## src/rtl/lab1_imul_mul_arbiter_pkg.sv

```systemverilog
// Shared types and widths for the multiplier arbiter: FSM encoding and
// request/response message sizes.
package lab1_imul_mul_arbiter_pkg;

  typedef enum logic {
    IDLE = 1'b0,
    WAIT = 1'b1
  } arb_state_e;

  localparam int REQ_NBITS  = 64;
  localparam int RESP_NBITS = 32;

endpackage

```

## src/rtl/lab1_imul_rr_grant.sv

```systemverilog
// Combinational round-robin grant: picks the first asserted request at or
// after prio_ptr, wrapping modulo p_nreqs.
module lab1_imul_rr_grant #(
  parameter  int p_nreqs     = 4,
  localparam int p_idx_nbits = $clog2(p_nreqs)
) (
  input  logic [p_nreqs-1:0]      reqs,
  input  logic [p_idx_nbits-1:0]  prio_ptr,
  output logic [p_idx_nbits-1:0]  gnt_idx,
  output logic                    any_req
);

  localparam int SW = p_idx_nbits + 1;

  logic [p_idx_nbits-1:0] cand_idx [p_nreqs];
  logic [p_nreqs-1:0]     cand_val;

  // cand_idx[gi] is the port visited gi steps after the pointer
  for (genvar gi = 0; gi < p_nreqs; gi++) begin : g_rot
    logic [SW-1:0] sum;
    assign sum           = {1'b0, prio_ptr} + SW'(gi);
    assign cand_idx[gi]  = (sum >= SW'(p_nreqs)) ? p_idx_nbits'(sum - SW'(p_nreqs))
                                                 : sum[p_idx_nbits-1:0];
    assign cand_val[gi]  = reqs[cand_idx[gi]];
  end

  assign any_req = |reqs;

  // Scan from the far end so the candidate closest to the pointer wins
  always_comb begin
    gnt_idx = '0;
    for (int k = p_nreqs - 1; k >= 0; k--) begin
      if (cand_val[k]) gnt_idx = cand_idx[k];
    end
  end

endmodule

```

## src/rtl/lab1_imul_mul_arbiter.sv

```systemverilog
// Shares one iterative multiplier among p_nreqs requesters, one transaction
// in flight, round-robin issue and owner-steered responses.
module lab1_imul_mul_arbiter
  import lab1_imul_mul_arbiter_pkg::*;
#(
  parameter  int p_nreqs     = 4,
  localparam int p_idx_nbits = $clog2(p_nreqs)
) (
  input  logic                           clk,
  input  logic                           reset,
  input  logic [p_nreqs-1:0]             req_val,
  output logic [p_nreqs-1:0]             req_rdy,
  input  logic [p_nreqs*REQ_NBITS-1:0]   req_msg,
  output logic [p_nreqs-1:0]             resp_val,
  input  logic [p_nreqs-1:0]             resp_rdy,
  output logic [RESP_NBITS-1:0]          resp_msg,
  output logic                           mul_req_val,
  input  logic                           mul_req_rdy,
  output logic [REQ_NBITS-1:0]           mul_req_msg,
  input  logic                           mul_resp_val,
  output logic                           mul_resp_rdy,
  input  logic [RESP_NBITS-1:0]          mul_resp_msg
);

  arb_state_e             state_reg,    state_next;
  logic [p_idx_nbits-1:0] owner_reg,    owner_next;
  logic [p_idx_nbits-1:0] prio_ptr_reg, prio_ptr_next;

  logic [p_idx_nbits-1:0] gnt_idx;
  logic                   any_req;
  logic [REQ_NBITS-1:0]   req_msg_arr [p_nreqs];

  for (genvar gi = 0; gi < p_nreqs; gi++) begin : g_unpack
    assign req_msg_arr[gi] = req_msg[gi*REQ_NBITS +: REQ_NBITS];
  end

  lab1_imul_rr_grant #(.p_nreqs(p_nreqs)) u_grant (
    .reqs     (req_val),
    .prio_ptr (prio_ptr_reg),
    .gnt_idx  (gnt_idx),
    .any_req  (any_req)
  );

  assign mul_req_msg = req_msg_arr[gnt_idx];
  assign resp_msg    = mul_resp_msg;

  always_ff @(posedge clk) begin
    if (reset) begin
      state_reg    <= IDLE;
      owner_reg    <= '0;
      prio_ptr_reg <= '0;
    end else begin
      state_reg    <= state_next;
      owner_reg    <= owner_next;
      prio_ptr_reg <= prio_ptr_next;
    end
  end

  always_comb begin
    state_next    = state_reg;
    owner_next    = owner_reg;
    prio_ptr_next = prio_ptr_reg;
    req_rdy       = '0;
    resp_val      = '0;
    mul_req_val   = 1'b0;
    mul_resp_rdy  = 1'b0;

    unique case (state_reg)
      IDLE: begin
        mul_req_val      = any_req;
        req_rdy[gnt_idx] = mul_req_rdy;
        if (any_req && mul_req_rdy) begin
          owner_next    = gnt_idx;
          prio_ptr_next = (gnt_idx == p_idx_nbits'(p_nreqs - 1)) ? '0 : gnt_idx + 1'b1;
          state_next    = WAIT;
        end
      end
      WAIT: begin
        resp_val[owner_reg] = mul_resp_val;
        mul_resp_rdy        = resp_rdy[owner_reg];
        if (mul_resp_val && resp_rdy[owner_reg]) state_next = IDLE;
      end
    endcase

    // Handshake outputs are held quiet for the whole reset cycle
    if (reset) begin
      req_rdy      = '0;
      resp_val     = '0;
      mul_req_val  = 1'b0;
      mul_resp_rdy = 1'b0;
    end
  end

endmodule

```

## config.mk

```make
export PLATFORM = ihp-sg13g2
export DESIGN_NAME = lab1_imul_mul_arbiter
export DESIGN_NICKNAME = d
export VERILOG_FILES = /design/src/rtl/lab1_imul_mul_arbiter_pkg.sv /design/src/rtl/lab1_imul_rr_grant.sv /design/src/rtl/lab1_imul_mul_arbiter.sv
export SDC_FILE = /design/constraint.sdc
export NUM_CORES = 1
export LEC_CHECK = 0
export ABC_CLOCK_PERIOD_IN_PS = 2300
export BUFFER_PORTS_ARGS = -buffer_cell sg13g2_buf_2
export CORE_AREA = 20 20 147 150
export CTS_BUF_LIST = sg13g2_buf_2 sg13g2_buf_4 sg13g2_buf_8
export CTS_CLUSTER_DIAMETER = 200
export DETAILED_ROUTE_END_ITERATION = 10
export DIE_AREA = 0 0 167 170
export GPL_ROUTABILITY_DRIVEN = 0
export PLACE_DENSITY_LB_ADDON = 0.12
export SYNTH_ARGS = -nofsm -noshare
export SYNTH_HDL_FRONTEND = slang
export SYNTH_SLANG_ARGS = --single-unit
```

## constraint.sdc

```tcl
create_clock -name clk -period 2.3 [get_ports clk]
set_input_delay 0.46 -clock clk [delete_from_list [all_inputs] [get_ports clk]]
set_output_delay 0.46 -clock clk [all_outputs]
set_load 0.01 [all_outputs]
```

======== Yosys cells after proc, flatten, opt, wreduce, memory -nomap -nowiden ========
Index checks and enable logic that the tools add are counted.
operators by class
  $add $sub $neg .......................... 8
  magnitude comparators ................... 13
  equal/unequal tests ..................... 1
  multiplexer cells ....................... 37
  bitwise gates (word level) .............. 4
  reductions and logical operators ........ 6
operators with widths
  kind                                                                           number
  64-bit binary-select mux with 2-bit select                                     1
  64-bit two-way mux                                                             2
  2-bit by 3-bit less-than comparator with 1-bit output (second input constant)  6
  2-bit two-way mux                                                              9
  4-bit two-way mux                                                              4
  1-bit two-way mux                                                              13
  3-bit >= comparator (second input constant)                                    4
  1-bit binary-select mux with 2-bit select                                      5
  4-bit bitwise AND                                                              2
  2-bit by 1-bit subtractor with 2-bit output (second input constant)            4
  2-bit by 2-bit adder with 3-bit output (second input constant)                 2
  1-bit demux with 2-bit select                                                  2
  2-bit by 1-bit >= comparator with 1-bit output (second input constant)         2
  1-bit logical AND                                                              4
  4-bit OR reduction                                                             1
  2-bit by 1-bit adder with 3-bit output (second input constant)                 1
  2-bit by 3-bit >= comparator with 1-bit output (second input constant)         1
  2-bit inverter with 3-bit output                                               1
  2-bit by 1-bit adder with 2-bit output (second input constant)                 1
  2-bit equality test (second input constant)                                    1
  1-bit one-hot mux with 2 select lines                                          1
  2-bit AND reduction                                                            1
  1-bit inverter                                                                 1
word-level totals
  flip-flop bits (word level) ............. 5
  bits of input ports ..................... 300
  word-level logic and storage cells ...... 72

======== Depth between registers and ports, before layout ========
Gate-level depths: netlist of the first run.
  depth after elaboration ................. 16
  depth in mapped cells ................... 9
  mapped depth without buffers ............ 5

======== Cells and area by module ========
Synthesis of the first run repeated with hierarchy kept, for this count alone.
second synthesis, totals
  cells, all modules ...................... 167
  area total of the unflattened synthesis .. 3799.4 sq um
modules (own cells, without submodules)
  module                 instances  cells an instance  area each (sq um)  seq. area each (sq um)
  lab1_imul_mul_arbiter  1          153                3663.3             244.9
  lab1_imul_rr_grant     1          14                 136.1              0.0

======== Least setup slack after synthesis of the first run ========
No wires, ideal clock.
  kind .................................... input -> output
  start point ............................. input port req_val[2]
  end point ............................... output port mul_req_msg[24]
  data arrival time ....................... 1.231 ns
  data required time ...................... 1.840 ns
  setup slack ............................. 0.609 ns
  stages on the path ...................... 7
  path buffers ............................ 3
  path through ............................ nor2b_2 a221oi_1 nor2_1 buf_4 buf_16 buf_16 mux4_1
on the way
  longest elaborated chain between the ends .. 10
  elaborated cells between the ends (all ways) .. 16
RTL lines
  what                                                        line                         RTL
  from (decl)                                                 lab1_imul_mul_arbiter.sv:11  input logic [p_nreqs-1:0] req_val,
  1-bit binary-select mux with 2-bit select                   lab1_imul_rr_grant.sv:24     assign cand_val[gi] = reqs[cand_idx[gi]];
  1-bit two-way mux (not written as such)                     lab1_imul_rr_grant.sv:24
  2-bit two-way mux (3 in a row)                              lab1_imul_rr_grant.sv:33     if (cand_val[k]) gnt_idx = cand_idx[k];
  2-bit two-way mux (*)                                       lab1_imul_rr_grant.sv:33
  2-bit inverter with 3-bit output (not written as such) (*)  lab1_imul_mul_arbiter.sv:44  assign mul_req_msg = req_msg_arr[gnt_idx];
  64-bit binary-select mux with 2-bit select (*)              lab1_imul_mul_arbiter.sv:44
  64-bit two-way mux (not written as such) (*) (2 in a row)   lab1_imul_mul_arbiter.sv:44
  to (decl)                                                   lab1_imul_mul_arbiter.sv:19  output logic [REQ_NBITS-1:0] mul_req_msg,
Every way passes the cells marked *; elsewhere a longest branch is shown, timed or not. The select of a mux whose other input is x is not followed.

======== Worst setup path in the final report of the first run ========
  start point ............................. input port req_val[0]
  end point ............................... output port mul_req_msg[59]
The elaborated chain is that of the path after synthesis.

==> metrics.md, run 1 <==
| Metric | Value |
|---|---|
| Status | finished, final reports clean |
| HPWL Detailed | roughly 19 mm |
| Slew headroom | 88.1% |
| H-tree depth | 1 |
| Drt drc | 0 |
| Crit path max fanout | 8 |
| Routed length per placed instance | between 40 and 50 um |
| Static leakage power | 615 nW |
| Design area | ~6700 um^2 |
| Setup Buffers After CTS | 0 |
| Die ar. | roughly 28000 um^2 |
| GRT Total Usage | 9.05% |
| Drt first pass iters | 4 |
| Clk sinks | 5 |
| CP top delay family | buffers and inverters |
| Multi-input logic area | 2980 um^2 |
| Clock root buffer master | buf_4 |
| Kind of critical path | in2out |
| Yosys warns | 1 |
| CP bufs+invs | 6 |
| Cts repair resizes | 0 |
| Num CTS Buffers | 3 |
| Die Ht | between 150 and 200 um |
| First-pass GRT wire length | 27.6 mm |
| CORE AREA | 15800 um^2 |
| Synth area leaders | mux4_1 63%, dfrbpq_1 6.2%, buf_1 5.9% |
| Vias in the first global route | between 3000 and 4000 |
| Grt total ovfl | 0 |
| # rows | 33 |
| Sequential area share after synthesis | 6.25% |
| Worst-path clk slew | 0.03 ns |
| Leading area contributor after synthesis | mux4_1 |
| Antenna diodes | 0 |
| Hold Buf Count CTS | 0 |
| Most used cell, CP | buf_2 |
| Cell Area, Placed | 6680 um^2 |
| Fin crit share | 92.3% |
| Max Buffers Root-to-Sink | 2 |
| Synth top area share | 63.2% |
| Iteration-0 DRC Markers | 84 |
| Layout area overhead | 71.7% |
| Layout fillers | between 1000 and 1500 |
| Final ANT Viol Nets | 0 |
| Netlist area before placement | 3920 um^2 |
| DP Cell Count | between 500 and 600 |
| Max stage delay on crit path | 0.21 ns |
| Fin Setup TNS | 0 ns |
| Total number of vias | between 2000 and 3000 |
| Io pins | 406 |
| Final Util | 42.6% |
| Post-Layout Cell Count | 508 |
| Yosys reg bits | 5 |
| Die W | 167 um |
| Pins over their fanout limit | 0 |
| Min-Delay Path Class | reg2reg |
| CP max stage cell | buf_2 |
| Pin count of the biggest net entering global routing | 9 |
| Overall Power | 1.09 mW |
| Tap cells | 0 |
| Mapped Cells | around 180 |
| Maximum VDD drop | 3.52 mV |
| WL final | 20.5 mm |
| Clock tree from TritonCTS | done |
| Fmax achieved | approximately 470 MHz |
| Worst EP arrival | 1.66 ns |
| Port buffer count | 341 |
| Post-synthesis average cell area | roughly 22 um^2 |
| P per Cell Area | 161 nW/um^2 |
| CP Capture Type | output pin |
| Seq. cell area | about 240 um^2 |
| Actual slew at the worst max-slew pin | 0.299 ns |
| Cell Chain, Critical Path | buf_2 -> inv_1 -> o21ai_1 -> a221oi_1 -> buf_1 -> buf_1 -> buf_2 -> mux4_1 -> buf_2 |
| WP data required | 1.84 ns |
| Initial Util | approximately 25% |
| Fin. Hold Viols | 0 |
| Clock latency on the worst-skew pair | between 0.15 and 0.2 ns |
| Final Max Slew Viols | 0 |
| Share of layout cells above drive strength 1 | between 70% and 80% |
| Post-synth cell types | 26 |
| CP Launch Type | input pin |
| Max-Cap Viols | 0 |
| Clk_skew | 0.00173 ns |
| Via/cell ratio | about 5.4 |
| Final worst path period need | 2.12 ns |
| Initial antenna violation count | 0 |
| RSZ-0062 raised after global routing | no |
| Final net count | 809 |
| # setup viols final | 0 |
==> layout by cell type, fill, tap and decap left out, drive strengths merged <==
| cell | count |
|---|---|
| mux2 | 3 |
| and2 | 4 |
| nor2b | 5 |
| nand2b | 1 |
| tiehi | 5 |
| a22oi | 2 |
| nor3 | 6 |
| buf | 373 |
| o21ai | 4 |
| a21oi | 5 |
| dfrbpq | 5 |
| a221oi | 2 |
| and3 | 1 |
| mux4 | 65 |
| nand3 | 1 |
| or2 | 2 |
| nor2 | 8 |
| inv | 8 |
| nand2 | 6 |
| a21o | 2 |
==> synth_stat cells <==
cell / instances
buf_1: 32
nand3_1: 1
dfrbpq_1: 5
a21o_1: 2
o21ai_1: 4
tiehi: 1
mux4_1: 65
nor2b_2: 1
a221oi_1: 2
nand2b_1: 1
a21oi_1: 5
and2_1: 4
buf_2: 4
mux2_1: 3
inv_1: 7
nand2_2: 1
and3_1: 1
or2_1: 2
a22oi_1: 2
nor3_1: 6
buf_4: 4
nand2_1: 5
buf_16: 5
nor2_1: 8
nor2b_1: 4
buf_8: 4
==> worst register-to-register path: cells and delay by family (launching register included) <==
family / cells / stage delay, ns
buffers and inverters: 4 / 0.62
AOI/OAI and AO/OA: 3 / 0.40
DFF: 1 / 0.23
and+or+nand+nor: 1 / 0.09
==> worst paths after layout <==
kind / end / slack [ns] / startpoint / depth (start not counted)
max: mul_req_msg[59] / 0.18 / req_val[0] / 9
min: state_reg / 0.34 / state_reg / 2
max reg2reg: prio_ptr_reg[1] / 0.85 / prio_ptr_reg[1] / 8
min reg2reg: state_reg / 0.34 / state_reg / 2
==> kinds of logic after synthesis <==
kind of cell / synth area share [%]
muxes: 64.6
buffers and inverters: 17.5
and+or+nand+nor: 7.50
AOI/OAI and AO/OA: 4.02
DFF: 6.25
other: 0.185
==> power breakdown <==
group	internal, mW	switching, mW	total (mW)
Clock	0.0487	0.0238	0.0730
Combinational	0.553	0.328	0.881
Sequential	0.127	0.00552	0.133
Total	0.729	0.357	1.09
==> layer usage <==
layer	global-route usage, %	vias up	wire length [um]
Metal5	0	-	0
Metal4	0.129	0	79
Metal3	15.1	22	9370
Metal2	21.8	1265	11000
Metal1	-	1431	-
==> through the flow <==
step,worst slack [ns],hold WS [ns]
2_1_floorplan,0.609,0.304
3_3_place_gp,0.161,0.323
3_5_place_dp,0.141,0.335
4_1_cts,0.134,0.346
5_1_grt,0.0387,0.380
6_report,0.178,0.339
==> final cells by class <==
class	instances	share of cell area, %
Clock buffer	3	0.647
Clock inverter	1	0.0809
Inverter	7	0.566
Multi-Input combinational cell	117	44.3
Sequential cell	5	3.64
Tie cell	5	0.539
Timing Repair Buffer	370	50.2
Note: power is estimated with default switching activity, not from simulation.
==> inputs of run 2 (changes only) <==
--- a/config.mk
+++ b/config.mk
@@ -7,13 +7,14 @@
 export LEC_CHECK = 0
 export ABC_CLOCK_PERIOD_IN_PS = 2300
 export BUFFER_PORTS_ARGS = -buffer_cell sg13g2_buf_2
-export CORE_AREA = 20 20 147 150
+export CORE_AREA = 20 20 127 130
 export CTS_BUF_LIST = sg13g2_buf_2 sg13g2_buf_4 sg13g2_buf_8
 export CTS_CLUSTER_DIAMETER = 200
 export DETAILED_ROUTE_END_ITERATION = 10
-export DIE_AREA = 0 0 167 170
+export DIE_AREA = 0 0 147 150
 export GPL_ROUTABILITY_DRIVEN = 0
 export PLACE_DENSITY_LB_ADDON = 0.12
+export SLEW_MARGIN = 20
 export SYNTH_ARGS = -nofsm -noshare
 export SYNTH_HDL_FRONTEND = slang
 export SYNTH_SLANG_ARGS = --single-unit
==> run 2 against run 1 <==
Register-to-register slack better by 0.23 ns. Sequential cell count unchanged. Fmax fell by 0.22%. Die area down 22%. Combinational power is essentially flat. Worst setup slack got worse by 0.0047 ns. Final cell count down 0.20%. Sequential power about the same. Utilization increased by 17 points. Non-clock buffer count shrank 1. Power increased by 0.17%. Worst hold slack hardly changed. Largest cell class unchanged. Largest power group unchanged.
==> metrics.md, run 2 (synthesis gave the netlist of run 1 again) <==
| Metric | Value |
|---|---|
| Min-Delay Path Class | reg2reg |
| Actual slew at the worst max-slew pin | 0.289 ns (-0.00976 ns) |
| Multi-input logic area | 2980 um^2 (unchanged) |
| Max-Cap Viols | 0 (unchanged) |
| RSZ-0062 raised after global routing | no |
| Clk_skew | 0.00203 ns (+0.000295 ns) |
| Clock latency on the worst-skew pair | 0.16 ns (about the same) |
| WL final | 21.1 mm (+3.1%) |
| CP Launch Type | input pin |
| CORE AREA | 11300 um^2 (-29%) |
| Maximum VDD drop | 3.62 mV (+2.9%) |
| Clock tree from TritonCTS | done |
| Share of layout cells above drive strength 1 | 70.4% (about the same) |
| Worst EP arrival | 1.67 ns (about the same) |
| Status | finished, final reports clean |
| # setup viols final | 0 (unchanged) |
| Seq. cell area | 245 um^2 (unchanged) |
| Die W | 147 um (-12%) |
| Worst-path clk slew | 0.03 ns (about the same) |
| Static leakage power | 336 nW (-45%) |
| Cell Chain, Critical Path | buf_2 -> nor2b_2 -> a221oi_1 -> nor2_1 -> buf_2 -> buf_1 -> mux4_1 -> buf_2 |
| Total number of vias | 2875 (+5.8%) |
| Pins over their fanout limit | 0 (unchanged) |
| # rows | 28 (-15%) |
| Fmax achieved | 470 MHz (-0.22%) |
| Tap cells | 0 (unchanged) |
| Most used cell, CP | buf_2 |
| Die Ht | 150 um (-12%) |
| Initial antenna violation count | 0 (unchanged) |
| Num CTS Buffers | 3 (unchanged) |
| HPWL Detailed | 19.7 mm (+3.2%) |
| CP Capture Type | output pin |
| Grt total ovfl | 0 (unchanged) |
| Layout area overhead | 70.6% |
| Routed length per placed instance | 41.6 um (+3.3%) |
| WP data required | 1.84 ns (about the same) |
| Port buffer count | 341 (unchanged) |
| GRT Total Usage | 12.2% (+3.2 points) |
| Hold Buf Count CTS | 0 (unchanged) |
| Max Buffers Root-to-Sink | 2 (unchanged) |
| Crit path max fanout | 8 (unchanged) |
| P per Cell Area | 163 nW/um^2 (+0.82%) |
| Initial Util | 34.8% (+10 points) |
| H-tree depth | 1 (unchanged) |
| Fin Setup TNS | 0 ns (unchanged) |
| Iteration-0 DRC Markers | 123 (+46%) |
| Kind of critical path | in2out |
| Max stage delay on crit path | 0.30 ns (+0.09 ns) |
| Drt first pass iters | 4 (unchanged) |
| Clock root buffer master | buf_4 |
| Commonest non-fill, non-tap cell in the layout | buf_2 |
| Pin count of the biggest net entering global routing | 9 (unchanged) |
| Post-Layout Cell Count | 507 (-0.20%) |
| Fin crit share | 92.5% (+0.21 points) |
| First-pass GRT wire length | 28.1 mm (+1.8%) |
| Die ar. | 22100 um^2 (-22%) |
| Fin. Hold Viols | 0 (unchanged) |
| Clk sinks | 5 (unchanged) |
| Final worst path period need | 2.13 ns (+0.00473 ns) |
| Final ANT Viol Nets | 0 (unchanged) |
| Cts repair resizes | 0 (unchanged) |
| CP max stage cell | mux4_1 |
| Setup Buffers After CTS | 0 (unchanged) |
| DP Cell Count | 503 (-0.20%) |
| Via/cell ratio | 5.67 (+6.0%) |
| Io pins | 406 (unchanged) |
| Layout fillers | 655 (-35%) |
| Antenna diodes | 0 (unchanged) |
| Final Max Slew Viols | 0 (unchanged) |
| Slew headroom | 88.5% (+0.39 points) |
| Final net count | 808 (-0.12%) |
| Vias in the first global route | 3209 (+3.7%) |
| Commonest non-fill, non-tap cells in the layout | 350 x buf_2, 65 x mux4_1, 17 x buf_1 |
| Drt drc | 0 (unchanged) |
-- run 2: worst paths after layout --
path / from / slack (ns) / end / depth (start not counted)
worst min register to register: state_reg / 0.34 / state_reg / 2
worst min-delay path: state_reg / 0.34 / state_reg / 2
worst max-delay path: req_val[2] / 0.17 / mul_req_msg[18] / 8
worst max register to register: prio_ptr_reg[1] / 1.08 / prio_ptr_reg[1] / 8
-- run 2: worst max-delay path: cells and delay by family --
family / cells / cell delay [ns]
AND/OR/NAND/NOR: 2 / 0.23
AO/OA/AOI/OAI: 1 / 0.08
multiplexers: 1 / 0.30
buffers and inverters: 4 / 0.60
-- run 2: final cells by class --
cell class | count | area share, %
clock inverters | 1 | 0.0814
tie cells | 5 | 0.543
clock buffers | 3 | 0.651
flip-flops and latches | 5 | 3.66
multi-input cells | 117 | 44.6
inverters | 7 | 0.570
repair buffers | 369 | 49.9
-- run 2: stage by stage --
stage / hold slack, ns / cell area [um^2] / setup WS [ns] / utilization [%] / power (mW)
2_1_floorplan: 0.304 / 3950 / 0.609 / - / 0.697
3_3_place_gp: 0.325 / 6640 / 0.200 / 58.9 / 1.00
3_5_place_dp: 0.333 / 6640 / 0.161 / 58.9 / 1.01
4_1_cts: 0.342 / 6690 / 0.157 / 59.3 / 1.09
5_1_grt: 0.374 / 6690 / 0.0963 / 59.3 / 1.14
6_report: 0.339 / 6690 / 0.173 / 59.3 / 1.09
-- run 2: routing by layer --
layer	routed length [um]	track usage, %	part of all wire (%)	up-vias
Metal1	-	-	-	1433
Metal2	10900	29.2	51	1348
Metal3	9730	20.1	46	94
Metal4	513	0.861	2.4	0
Metal5	0	0	0	-
-- run 2: power by group --
part	internal (mW)	switching (mW)	total, mW
Combinational	0.546	0.333	0.879
Clock	0.0489	0.0289	0.0780
Sequential	0.127	0.00457	0.132
==> inputs of run 3 (changes only) <==
--- a/config.mk
+++ b/config.mk
@@ -7,11 +7,12 @@
 export LEC_CHECK = 0
 export ABC_CLOCK_PERIOD_IN_PS = 2300
 export BUFFER_PORTS_ARGS = -buffer_cell sg13g2_buf_2
-export CORE_AREA = 20 20 127 130
+export CORE_AREA = 20 20 136 139
 export CTS_BUF_LIST = sg13g2_buf_2 sg13g2_buf_4 sg13g2_buf_8
 export CTS_CLUSTER_DIAMETER = 200
+export CTS_CLUSTER_SIZE = 7
 export DETAILED_ROUTE_END_ITERATION = 10
-export DIE_AREA = 0 0 147 150
+export DIE_AREA = 0 0 156 159
 export GPL_ROUTABILITY_DRIVEN = 0
 export PLACE_DENSITY_LB_ADDON = 0.12
 export SLEW_MARGIN = 20
==> run 3 against run 2 <==
Clock power down 3.6%. Sequential cell count unchanged. Fmax rose by 0.77%. Count of clock-buffer cells in the layout unchanged. First-iteration DRC count down 20%. Combinational power about the same. Worst setup slack better by 0.016 ns. Critical path type unchanged. Largest cell class unchanged.
==> metrics.md, run 3 (synthesis gave the netlist of run 1 again) <==
| Metric | Value |
|---|---|
| Clock tree from TritonCTS | done |
| CP Capture Type | output pin |
| Die ar. | 24800 um^2 (+12%) |
| Final Util | 51.1% (-8.2 points) |
| Pin count of the biggest net entering global routing | 9 (unchanged) |
| CORE AREA | 13100 um^2 (+16%) |
| Fmax achieved | 474 MHz (+0.77%) |
| Final ANT Viol Nets | 0 (unchanged) |
| WL final | 20.7 mm (-2.2%) |
| Total number of vias | 2877 (+0.070%) |
| Cell Area, Placed | 6660 um^2 (+0.27%) |
| Die W | 156 um (+6.1%) |
| Kind of critical path | in2out |
| Static leakage power | 455 nW (+35%) |
| Post-Layout Cell Count | 504 (-0.59%) |
| First-pass GRT wire length | 28.1 mm (about the same) |
| Status | finished, final reports clean |
| Routed length per placed instance | 41.0 um (-1.6%) |
| Slew headroom | 87.8% (-0.72 points) |
| # rows | 30 (+7.1%) |
| Worst-path clk slew | 0.03 ns (about the same) |
| Initial antenna violation count | 0 (unchanged) |
| P per Cell Area | 162 nW/um^2 (-0.20%) |
| Final net count | 805 (-0.37%) |
| Via/cell ratio | 5.71 (+0.67%) |
| Final worst path period need | 2.11 ns (-0.0162 ns) |
| Commonest non-fill, non-tap cells in the layout | 346 x buf_2, 65 x mux4_1, 14 x buf_1 |
| Min-Delay Path Class | reg2reg |
| Clk sinks | 5 (unchanged) |
| Worst Reg2Reg Path Length in Cells | 8 (unchanged) |
| Final Max Slew Viols | 0 (unchanged) |
| RSZ-0062 raised after global routing | no |
| Crit path max fanout | 8 (unchanged) |
| Layout area overhead | 71.0% |
| Design area | 6710 um^2 (+0.27%) |
| Maximum VDD drop | 3.98 mV (+9.9%) |
| Final worst slack | 0.189 ns (+0.0162 ns) |
| Overall Power | 1.09 mW (about the same) |
| Drt first pass iters | 4 (unchanged) |
| Share of layout cells above drive strength 1 | 70.8% (+0.42 points) |
| Max Buffers Root-to-Sink | 2 (unchanged) |
| Tap cells | 0 (unchanged) |
| Metal4 WL | 407 um (-21%) |
| GRT Total Usage | 10.6% (-1.6 points) |
| WP data required | 1.84 ns (about the same) |
| Actual slew at the worst max-slew pin | 0.307 ns (+0.0181 ns) |
| DP Cell Count | 500 (-0.60%) |
| Drt drc | 0 (unchanged) |
| Highest routed layer | Metal4 |
| Metal3 WL | 9.93 mm (+2.1%) |
| Io pins | 406 (unchanged) |
| Setup Buffers After CTS | 0 (unchanged) |
| Cts repair resizes | 0 (unchanged) |
| Iteration-0 DRC Markers | 98 (-20%) |
| Antenna diodes | 0 (unchanged) |
| H-tree depth | 1 (unchanged) |
| Post-Place Worst Slack | 0.187 ns (+0.0263 ns) |
| Fin. Hold Viols | 0 (unchanged) |
| Clock latency on the worst-skew pair | 0.16 ns (about the same) |
| Grt total ovfl | 0 (unchanged) |
| Hold WS | 0.351 ns (+0.0116 ns) |
| Port buffer count | 341 (unchanged) |
| Num CTS Buffers | 3 (unchanged) |
| Clk_skew | 0.00403 ns (+0.00201 ns) |
| # setup viols final | 0 (unchanged) |
| Worst EP arrival | 1.65 ns (-0.02 ns) |
| DRT Metal2 WL | 10.3 mm (-5.1%) |
| Fin crit share | 91.8% (-0.71 points) |
| Vias in the first global route | 3299 (+2.8%) |
| Initial Util | 29.9% (-4.9 points) |
| Hold Buf Count CTS | 0 (unchanged) |
| Die Ht | 159 um (+6.0%) |
| Fin Setup TNS | 0 ns (unchanged) |
| Hold depth | 2 (unchanged) |
| Commonest non-fill, non-tap cell in the layout | buf_2 |
| Max-Cap Viols | 0 (unchanged) |
| Clock root buffer master | buf_4 |
| CP Launch Type | input pin |
| Pins over their fanout limit | 0 (unchanged) |
| HPWL Detailed | 19.2 mm (-2.1%) |
==> run 3: changes by cell type in the layout (fill, tap and decap cells not counted) <==
cell / change
buf_8: +2
buf_1: -3
buf_4: +2
buf_2: -4
==> run 3: worst paths after layout <==
| check | end | slack (ns) | startpoint |
|---|---|---|---|
| max | mul_req_msg[37] | 0.19 | req_val[2] |
| min | state_reg | 0.35 | state_reg |
| max reg2reg | prio_ptr_reg[1] | 1.02 | prio_ptr_reg[1] |
| min reg2reg | state_reg | 0.35 | state_reg |
==> run 3: layout make-up <==
type / count / area (um^2)
Tie cell: 5 / 36.3
Sequential cell: 5 / 245
Multi-Input combinational cell: 117 / 2980
Inverter: 7 / 38.1
Fill cell: 773 / 6410
Clock buffer: 3 / 43.5
Timing Repair Buffer: 366 / 3350
Clock inverter: 1 / 5.44
==> run 3: critical path, cell delays in order <==
cell      delay [ns]
buf_2           0.08
nor2b_2         0.12
a221oi_1        0.08
nor2_1          0.14
buf_8           0.12
buf_1           0.26
mux4_1          0.31
buf_2           0.09
==> run 3: where the power goes <==
group | internal, mW | switching (mW)
Combinational | 0.552 | 0.330
Clock | 0.0488 | 0.0261
Sequential | 0.127 | 0.00539
==> run 3: layer usage <==
layer | GRT usage (%) | vias to the layer above
Metal3 | 18.2 | 69
Metal1 | - | 1427
Metal2 | 24.8 | 1381
Metal5 | 0 | -
Metal4 | 0.181 | 0
